--- src/rtl/tt_pkg.sv ---
// -----------------------------------------------------------------------------
// tt_pkg
// Shared types and sizing for the truth-table sweeper.
//   tt_state_t : sweeper FSM state encoding
//   N_VEC      : number of input vectors swept (4-input block => 16)
//   IDX_W      : width of the vector index / dut_in
//   CNT_W      : width of the settle timer and of the mismatch counter
//                (5 bits so a full 16-vector miss count cannot overflow)
// -----------------------------------------------------------------------------
package tt_pkg;

    localparam int N_VEC = 16;
    localparam int IDX_W = 4;
    localparam int CNT_W = 5;

    typedef enum logic [1:0] {
        IDLE   = 2'd0,
        SETTLE = 2'd1,
        SAMPLE = 2'd2,
        DONE   = 2'd3
    } tt_state_t;

endpackage : tt_pkg

--- src/rtl/tt_settle_timer.sv ---
// -----------------------------------------------------------------------------
// tt_settle_timer
// Down-counter that measures how long a vector has been held on the block
// under test. Loading presets it to SETTLE_CYCLES-1; each enabled cycle counts
// down; expired is the terminal-count compare (count == 0). With a preset of
// SETTLE_CYCLES-1, expired is seen in the SETTLE_CYCLES-th settle cycle.
//
// Ports:
//   clk      in   system clock, rising edge
//   rst_n    in   asynchronous active-low reset
//   load     in   preset the counter for a new vector
//   en       in   count down by one
//   expired  out  settle time has elapsed (terminal count reached)
// -----------------------------------------------------------------------------
module tt_settle_timer
    import tt_pkg::*;
#(
    parameter int SETTLE_CYCLES = 2
) (
    input  logic clk,
    input  logic rst_n,
    input  logic load,
    input  logic en,
    output logic expired
);

    localparam logic [CNT_W-1:0] PRESET = CNT_W'(SETTLE_CYCLES - 1);

    logic [CNT_W-1:0] cnt_q;

    always_ff @(posedge clk or negedge rst_n) begin
        if (!rst_n) begin
            cnt_q <= '0;
        end else if (load) begin
            cnt_q <= PRESET;
        end else if (en && (cnt_q != '0)) begin
            cnt_q <= cnt_q - CNT_W'(1);
        end
    end

    assign expired = (cnt_q == '0);

endmodule : tt_settle_timer

--- src/rtl/truth_table_sweeper.sv ---
// -----------------------------------------------------------------------------
// truth_table_sweeper
// Drives all 16 input combinations into a 4-input combinational block, holds
// each for SETTLE_CYCLES cycles, samples the block output, and builds a 16-bit
// truth table that is compared against EXPECTED.
//
//   state  | meaning
//   -------+-----------------------------------------------------------
//   IDLE   | waiting for start; dut_in parked at 0; results held
//   SETTLE | vector idx on dut_in, waiting for the block to settle
//   SAMPLE | capture dut_out into table_out[idx], update miss tracking
//   DONE   | one-cycle done pulse; match reflects the finished sweep
//
// Ports:
//   clk          in   system clock, rising edge
//   rst_n        in   asynchronous active-low reset
//   start        in   sweep request, honoured only in IDLE
//   abort        in   cancel a running sweep (SETTLE/SAMPLE only)
//   dut_out      in   output of the block under test
//   dut_in       out  vector to the block, {a,b,c,d}, a = MSB
//   busy         out  sweep in progress (SETTLE or SAMPLE)
//   done         out  one-cycle pulse on normal completion
//   table_out    out  captured truth table, bit i = output for vector i
//   match        out  table_out == EXPECTED, valid from the done pulse on
//   mismatch_cnt out  number of bits differing from EXPECTED
//   first_fail   out  lowest failing vector index (0 if none)
//   fail_valid   out  at least one mismatch recorded
// -----------------------------------------------------------------------------
module truth_table_sweeper
    import tt_pkg::*;
#(
    parameter int              SETTLE_CYCLES = 2,
    parameter logic [N_VEC-1:0] EXPECTED     = 16'h6996
) (
    input  logic             clk,
    input  logic             rst_n,
    input  logic             start,
    input  logic             abort,
    input  logic             dut_out,
    output logic [IDX_W-1:0] dut_in,
    output logic             busy,
    output logic             done,
    output logic [N_VEC-1:0] table_out,
    output logic             match,
    output logic [CNT_W-1:0] mismatch_cnt,
    output logic [IDX_W-1:0] first_fail,
    output logic             fail_valid
);

    localparam logic [IDX_W-1:0] LAST_IDX = IDX_W'(N_VEC - 1);

    tt_state_t        state_q;
    tt_state_t        state_d;
    logic [IDX_W-1:0] idx_q;

    logic             timer_load;
    logic             timer_en;
    logic             timer_expired;

    logic             miss;
    logic [CNT_W-1:0] mismatch_cnt_next;

    tt_settle_timer #(
        .SETTLE_CYCLES (SETTLE_CYCLES)
    ) u_settle_timer (
        .clk     (clk),
        .rst_n   (rst_n),
        .load    (timer_load),
        .en      (timer_en),
        .expired (timer_expired)
    );

    // ---------------------------------------------------------------- FSM
    always_ff @(posedge clk or negedge rst_n) begin
        if (!rst_n) begin
            state_q <= IDLE;
        end else begin
            state_q <= state_d;
        end
    end

    always_comb begin
        state_d    = state_q;
        timer_load = 1'b0;
        timer_en   = 1'b0;
        unique case (state_q)
            IDLE: begin
                // abort is deliberately not looked at here, so start wins.
                if (start) begin
                    state_d    = SETTLE;
                    timer_load = 1'b1;
                end
            end
            SETTLE: begin
                if (abort) begin
                    state_d = IDLE;
                end else if (timer_expired) begin
                    state_d = SAMPLE;
                end else begin
                    timer_en = 1'b1;
                end
            end
            SAMPLE: begin
                if (abort) begin
                    state_d = IDLE;
                end else if (idx_q == LAST_IDX) begin
                    state_d = DONE;
                end else begin
                    state_d    = SETTLE;
                    timer_load = 1'b1;
                end
            end
            DONE: begin
                state_d = IDLE;
            end
            default: begin
                state_d = IDLE;
            end
        endcase
    end

    // ------------------------------------------------- capture and compare
    assign miss              = (dut_out != EXPECTED[idx_q]);
    assign mismatch_cnt_next = mismatch_cnt + CNT_W'(miss);

    always_ff @(posedge clk or negedge rst_n) begin
        if (!rst_n) begin
            idx_q        <= '0;
            table_out    <= '0;
            match        <= 1'b0;
            mismatch_cnt <= '0;
            first_fail   <= '0;
            fail_valid   <= 1'b0;
        end else begin
            unique case (state_q)
                IDLE: begin
                    if (start) begin
                        idx_q        <= '0;
                        table_out    <= '0;
                        match        <= 1'b0;
                        mismatch_cnt <= '0;
                        first_fail   <= '0;
                        fail_valid   <= 1'b0;
                    end
                end
                SAMPLE: begin
                    // An abort in the sample cycle discards this vector.
                    if (!abort) begin
                        table_out[idx_q] <= dut_out;
                        if (miss) begin
                            mismatch_cnt <= mismatch_cnt_next;
                            if (!fail_valid) begin
                                first_fail <= idx_q;
                                fail_valid <= 1'b1;
                            end
                        end
                        // match is resolved from the final count on the way
                        // into DONE so it is already valid while done is high.
                        if (idx_q == LAST_IDX) begin
                            match <= (mismatch_cnt_next == '0);
                        end else begin
                            idx_q <= idx_q + IDX_W'(1);
                        end
                    end
                end
                default: begin
                end
            endcase
        end
    end

    // All outputs below derive from registers only; dut_out never reaches
    // an output combinationally.
    assign busy   = (state_q == SETTLE) || (state_q == SAMPLE);
    assign done   = (state_q == DONE);
    assign dut_in = busy ? idx_q : '0;

endmodule : truth_table_sweeper

--- config.mk ---
export PLATFORM = asap7
export DESIGN_NAME = truth_table_sweeper
export DESIGN_NICKNAME = d
export VERILOG_FILES = /design/src/rtl/tt_pkg.sv /design/src/rtl/tt_settle_timer.sv /design/src/rtl/truth_table_sweeper.sv
export SDC_FILE = /design/constraint.sdc
export NUM_CORES = 1
export LEC_CHECK = 0
export ABC_CLOCK_PERIOD_IN_PS = 405
export BUFFER_PORTS_ARGS = -buffer_cell BUFx2_ASAP7_75t_R
export CORE_MARGIN = 1.5
export CORE_UTILIZATION = 37
export CORNER = WC
export CTS_BUF_LIST = BUFx2_ASAP7_75t_R BUFx4_ASAP7_75t_R BUFx8_ASAP7_75t_R
export DETAILED_ROUTE_END_ITERATION = 6
export GPL_TIMING_DRIVEN = 0
export SLEW_MARGIN = 10
export SYNTH_ARGS = -nofsm -noshare
export SYNTH_HDL_FRONTEND = slang
export SYNTH_SLANG_ARGS = --single-unit
export TNS_END_PERCENT = 30
--- constraint.sdc ---
# times in ps, capacitances in fF
create_clock -name clk -period 405 [get_ports clk]
set_input_delay 20.25 -clock clk [delete_from_list [all_inputs] [get_ports clk]]
set_output_delay 20.25 -clock clk [all_outputs]
set_load 2 [all_outputs]
==> out/results.tsv, run 1 <==
stage	metric	value	unit
status	status	finished with violations	
status	violations	setup timing	
worst_setup_path	worst_ep_arrival_time	476	ps
drt	wl_per_cell	1.841	um
logic_synthesis	syn_avg_cell_area	0.1370	um^2
clock_network	cts_buffers	5	
worst_setup_path	critPathLaunchType	flop	
floorplan	start_util	38.39	%
placed_design	routabilityCongestion	0.5450	
sta	tightest_slew	150.2	ps
layout	layout-drive-gt1-share	39.44	%
worst_setup_path	end_kind	flop	
sta	layout_min_cycle_time	421.9	ps
logic_synthesis	synth_seq_cells	38	
sta	fin_crit_sh	104.2	%
sta	fmax	2.370	GHz
global_routing	overflow	0	
layout	area_delta_synth_final	32.75	%
worst_setup_path	r2r-start	idx_q[1]	
clock_network	clockBufferDepth	2	
clock_network	htreeDepth	2	
worst_setup_path	path_cells	BUFx6f -> XNOR2x1 -> XNOR2x1 -> XNOR2x2 -> BUFx6f -> AND5x2 -> AO221x1	
floorplan	die_area	155.9	um^2
logic_synthesis	synth-seq-area-share	43.26	%
worst_setup_path	cp_slowest_cell	DFFASRHQNx1	
logic_synthesis	ys_types	35	
drt	ant_nets	0	
layout	fin_nets	364	
sta	finalSetupViolCount	6	
floorplan	die_w	12.49	um
placed_design	dpl_cell_area	39.60	um^2
sta	finalWorstSetupSlack	-16.92	ps
drt	routed_via_density	6.343	
worst_setup_path	rr_worst_depth	7	
clock_network	clockRootBuffer	BUFx2	
worst_setup_path	path_class	reg -> reg	
worst_setup_path	reg2reg_to	mismatch_cnt[4]	
floorplan	rows	34	
drt	drtIter0Drc	55	
clock_network	cts_tree	built	
worst_setup_path	critPathLaunch	idx_q[1]	
sta	fin_hold_ws	3.064	ps
placed_design	portBuffers	37	
drt	drcViolationCount	0	
global_routing	grt_max_degree	39	
layout	mostFrequentLayoutCells	BUFx2, DFFASRHQNx1, TIEHIx1, INVx1, AO21x1	
worst_setup_path	cp.required	459	ps
drt	finalWirelength	788	um
logic_synthesis	syn_area	33.30	um^2
global_routing	grt.total_usage	6.203	%
hold_path	hold_class	in -> reg	
power	peakVddDrop	1709	uV
power	pwr_density_cell	5339	nW/um^2
drt	vias	2715	
sta	rsz0062_at_grt	yes	
placed_design	dpl.hpwl	540.9	um
worst_setup_path	cp_top_family	XOR/XNOR gates	
worst_setup_path	crit_fanout	4	
layout	final_common_cell	BUFx2	
hold_path	hp-start	abort	
hold_path	min_to	match	
worst_setup_path	path_buf_inv	2	
global_routing	grt_pass1_wl	1216	um
hold_path	hold_path_depth	4	
clock_network	clk_pin_slew	54	ps
layout	antennaDiodeCount	0	
sta	relSlewSlack	53.07	%
clock_network	clock_latency	81	ps
floorplan	fp.coreArea	86.75	um^2
floorplan	die_h	12.49	um
layout	fin_area	44.21	um^2
logic_synthesis	synth_ff_type	DFFASRHQNx1	
worst_setup_path	rrSetupSlack	-17	ps
global_routing	grt_pass1_vias	2425	
worst_setup_path	critical-path-max-stage-delay	105	ps
sta	slew_violations	0	
logic_synthesis	async_flop_share	100.0	%
clock_network	cts.sinks	38	
sta	clock_skew	8.352	ps
logic_synthesis	netlist_instances	243	
logic_synthesis	yosysWarnings	1	
floorplan	ioPinCount	38	
sta	report.final.hold_viol_count	0	
power	p_leak	521.7	nW
power	p_total	236.0	uW
drt	drtPass1Iterations	3	
run	cap_violations	0	
## kinds of logic after synthesis
family | synth area share (%)
xor gates and xnor gates | 3.940
AOI/OAI and AO/OA | 20.58
buffers and inverters | 8.975
other | 0.1313
DFF | 43.26
and+or+nand+nor | 23.12
## how the worst max path moves through the flow
stage	endpoint	slack, ps	depth (start not counted)
floorplan	idx_q[1]	-16	7
global placement	table_out[8]	-39	6
detailed placement	first_fail[0]	-41	7
CTS	mismatch_cnt[4]	-11	7
global route	mismatch_cnt[4]	-25	7
finish	mismatch_cnt[4]	-17	7
## layout make-up
cell class	instances	area [um^2]
buffer	12	1.225
clock buffer	7	0.6124
clock inverter	1	0.05832
fill	492	42.54
inverter	37	1.662
multi-input combinational	152	16.68
sequential	38	14.41
tap	68	1.983
tie	38	1.662
timing repair buffer	75	5.919
## synthesized netlist by cell type (2+ instances only)
master / instances / share of area (%)
BUFx2: 13 / 2.8
AOI211x1: 3 / 1.6
XNOR2x2: 5 / 2.4
OR4x1: 4 / 1.2
DFFASRHQNx1: 38 / 43
BUFx3: 3 / 0.79
OAI21x1: 5 / 1.8
XNOR2x1: 2 / 1.1
AND2x2: 15 / 3.9
AOI21x1: 7 / 2.5
OA21x2: 7 / 2.1
INVx1: 36 / 4.7
NOR2x1: 15 / 3.9
NAND2x1: 12 / 3.2
OR2x2: 4 / 1.1
AND4x1: 2 / 0.61
OR5x1: 4 / 1.4
AO21x1: 25 / 6.6
OR3x1: 2 / 0.53
AND3x1: 11 / 2.9
AND5x1: 6 / 2.1
AO32x1: 10 / 3.5
NAND3x1: 2 / 0.96
## worst register-to-register path, stage by stage, from the launching register on
cell and delay (ps):
DFFASRHQNx1 105, BUFx6f 36, XNOR2x1 35, XNOR2x1 44, XNOR2x2 58, BUFx6f 32, AND5x2 57, AO221x1 31
## state kept, by name, indices dropped and copies added (netlist names)
name,cells
fail_valid,1
table_out,16
match,1
mismatch_cnt,5
state_q,2
idx_q,4
u_settle_timer.cnt_q,5
first_fail,4
## power breakdown
part	internal [mW]	switching, mW	total (mW)
Clock	0.0187	0.0291	0.0478
Sequential	0.0621	0.00564	0.0678
Combinational	0.0543	0.0657	0.120
## metrics by stage
| step | instances | util (%) | setup TNS, ps | setup slack [ps] |
|---|---|---|---|---|
| 2_1_floorplan | 280 | - | -48.70 | -15.67 |
| 3_3_place_gp | 385 | 45.65 | -434.4 | -39.24 |
| 3_5_place_dp | 385 | 45.65 | -461.9 | -40.86 |
| 4_1_cts | 412 | 48.81 | -59.93 | -10.96 |
| 5_1_grt | 428 | 50.96 | -107.9 | -24.66 |
| 6_report | 428 | 50.96 | -46.84 | -16.92 |
## per-layer routing
layer  wire length, um  track usage [%]
M2                 295            14.02
M3                 390            12.74
M4                  75            1.980
M5                  25            1.367
M6                   0                0
M7                   0                0
## repair_timing
item	in CTS	in global routing
pin swaps	13	12
endpoints found under the hold margin	42	10
cloned	1	1
resized for setup	18	12
hold buffers	5	3
setup buffers	15	13
endpoints found under the setup margin	29	32
Power figures use the tool's default switching activity.
==> inputs of run 2 (changes only) <==
ABC_CLOCK_PERIOD_IN_PS = default   (was 405)
clock period = 397 ps   (was 405 ps; I/O delays follow)
==> run 2 against run 1 <==
The flow still finishes with violations (setup timing). Total power increased by 3.7%. First-iteration DRC count down 5.5%. Hold slack better by 2.2 ps. Clock skew fell by 0.23 ps. Critical endpoint unchanged. Largest power group unchanged.
==> out/results.tsv, run 2 (synthesized netlist as in run 1, its figures left out) <==
stage	metric	value	unit
layout	area_delta_synth_final	34.11	%
drt	wl_per_cell	1.831	um
drt	routed_via_density	6.343	
worst_setup_path	path_cells	BUFx6f -> XNOR2x1 -> XNOR2x1 -> XNOR2x2 -> BUFx6f -> AND5x2 -> AO221x1	
worst_setup_path	rr_worst_depth	7	
placed_design	dpl.hpwl	540.9	um
placed_design	dpl_worst_slack	-48.86	ps
power	p_seq_share	28.2	%
placed_design	dpl_cell_area	39.60	um^2
power	switching_share	42.26	%
power	pwr_density_cell	5478	nW/um^2
placed_design	portBuffers	37	
clock_network	clock_latency	81	ps
power	switchingPower	103.4	uW
sta	report.final.hold_viol_count	0	
floorplan	ioPinCount	38	
hold_path	hold_class	in -> reg	
floorplan	start_util	38.39	%
worst_setup_path	critical-path-max-stage-delay	104	ps
sta	finalSetupViolCount	9	
floorplan	rows	34	
drt	drtPass1Iterations	3	
worst_setup_path	crit_fanout	4	
floorplan	fp.coreArea	86.75	um^2
drt	finalWirelength	789	um
global_routing	grt_pass1_vias	2463	
status	status	finished with violations	
sta	finalWorstSetupSlack	-22.50	ps
floorplan	die_h	12.49	um
sta	fin_crit_sh	105.7	%
sta	layout_min_cycle_time	419.5	ps
layout	antennaDiodeCount	0	
clock_network	htreeDepth	2	
placed_design	routabilityCongestion	0.5450	
power	p_leak	533.7	nW
hold_path	hold_path_depth	4	
worst_setup_path	path_buf_inv	2	
worst_setup_path	critPathLaunchType	flop	
worst_setup_path	cp_num_cells	7	
layout	final_common_cell	BUFx2	
drt	drtIter0Drc	52	
sta	slew_violations	0	
worst_setup_path	cp_top_family	XOR/XNOR gates	
layout	fin_nets	367	
clock_network	clk_pin_slew	53	ps
worst_setup_path	cp_slowest_cell	DFFASRHQNx1	
run	cap_violations	0	
drt	vias	2734	
global_routing	grt_pass1_wl	1235	um
layout	mostFrequentLayoutCells	BUFx2, DFFASRHQNx1, TIEHIx1, INVx1, AO21x1	
sta	tightest_slew	151.8	ps
sta	rsz0062_at_grt	yes	
drt	drcViolationCount	0	
power	peakVddDrop	1789	uV
floorplan	die_w	12.49	um
clock_network	cts_buffers	5	
clock_network	clockRootBuffer	BUFx2	
clock_network	cts.sinks	38	
status	violations	setup timing	
power	pwr-share-comb	51.9	%
clock_network	cts_tree	built	
layout	largest_register	table_out	
layout	layout-drive-gt1-share	40.22	%
sta	fmax	2.384	GHz
worst_setup_path	path_class	reg -> reg	
layout	top_regs	table_out (16), mismatch_cnt (5), u_settle_timer.cnt_q (5)	
power	intPower	140.7	uW
layout	largest_reg_flops	16	
power	clkPwrFrac	19.9	%
clock_network	clockBufferDepth	2	
global_routing	overflow	0	
sta	relSlewSlack	52.55	%
global_routing	grt.total_usage	6.317	%
worst_setup_path	worst_ep_arrival_time	474	ps
global_routing	grt_max_degree	39	
worst_setup_path	rrSetupSlack	-22	ps
floorplan	die_area	155.9	um^2
worst_setup_path	end_kind	flop	
sta	clock_skew	8.126	ps
drt	ant_nets	0	
worst_setup_path	cp.required	452	ps
layout	fin_area	44.66	um^2
## run 2: final timing paths
path,from,to
max,idx_q[1],mismatch_cnt[4]
min,abort,match
max reg2reg,idx_q[1],mismatch_cnt[4]
min reg2reg,match,match
max in group asynchronous,rst_n,fail_valid
min in group asynchronous,rst_n,table_out[13]
## run 2: per-stage QoR
stage,util (%),total power [mW],std cells,TNS (ps),hold WS (ps)
6_report,51.48,0.2446,431,-96.44,5.296
5_1_grt,51.48,0.2547,431,-195.9,4.012
4_1_cts,49.14,0.2288,415,-95.55,1.327
3_5_place_dp,45.65,0.1654,385,-656.5,47.67
3_3_place_gp,45.65,0.1649,385,-625.1,45.77
2_1_floorplan,-,0.1473,280,-85.92,-8.398
## run 2: layout make-up
class	instances	area, um^2
Clock inverter	1	0.05832
Buffer	13	1.371
Tie cell	38	1.662
Multi-Input combinational cell	152	16.80
Fill cell	492	42.09
Timing Repair Buffer	77	6.094
Inverter	37	1.677
Tap cell	68	1.983
Clock buffer	7	0.6124
Sequential cell	38	14.41
## run 2: timing repair
action                     CTS  global route
cloned                       2             0
hold endpoints to repair    42            10
pin swaps                   14            11
resized for setup           21            15
setup buffers               18            12
hold buffers                 5             3
setup endpoints to repair   37            28
## run 2: power by group through the flow
stage | registers [mW] | clock network, mW | logic [mW]
6_report | 0.0689 | 0.0488 | 0.127
5_1_grt | 0.0694 | 0.0525 | 0.133
4_1_cts | 0.0703 | 0.0492 | 0.109
3_5_place_dp | 0.0725 | 0 | 0.0929
3_3_place_gp | 0.0723 | 0 | 0.0926
2_1_floorplan | 0.0717 | 0 | 0.0756
## run 2: metal layers
metal	vias up	GRT usage [%]	routed length [um]	share of wire, %
M3	163	13.10	394	50
M1	1024	-	-	-
M5	0	1.367	25	3.2
M4	30	2.032	72	9.1
M6	0	0	0	0
M2	1517	14.14	296	38
M7	-	0	0	0
## run 2: worst register-to-register path, stage delays in order, from the launching register on
cell and delay, ps:
DFFASRHQNx1 104, BUFx6f 36, XNOR2x1 35, XNOR2x1 44
XNOR2x2 58, BUFx6f 32, AND5x2 56, AO221x1 30
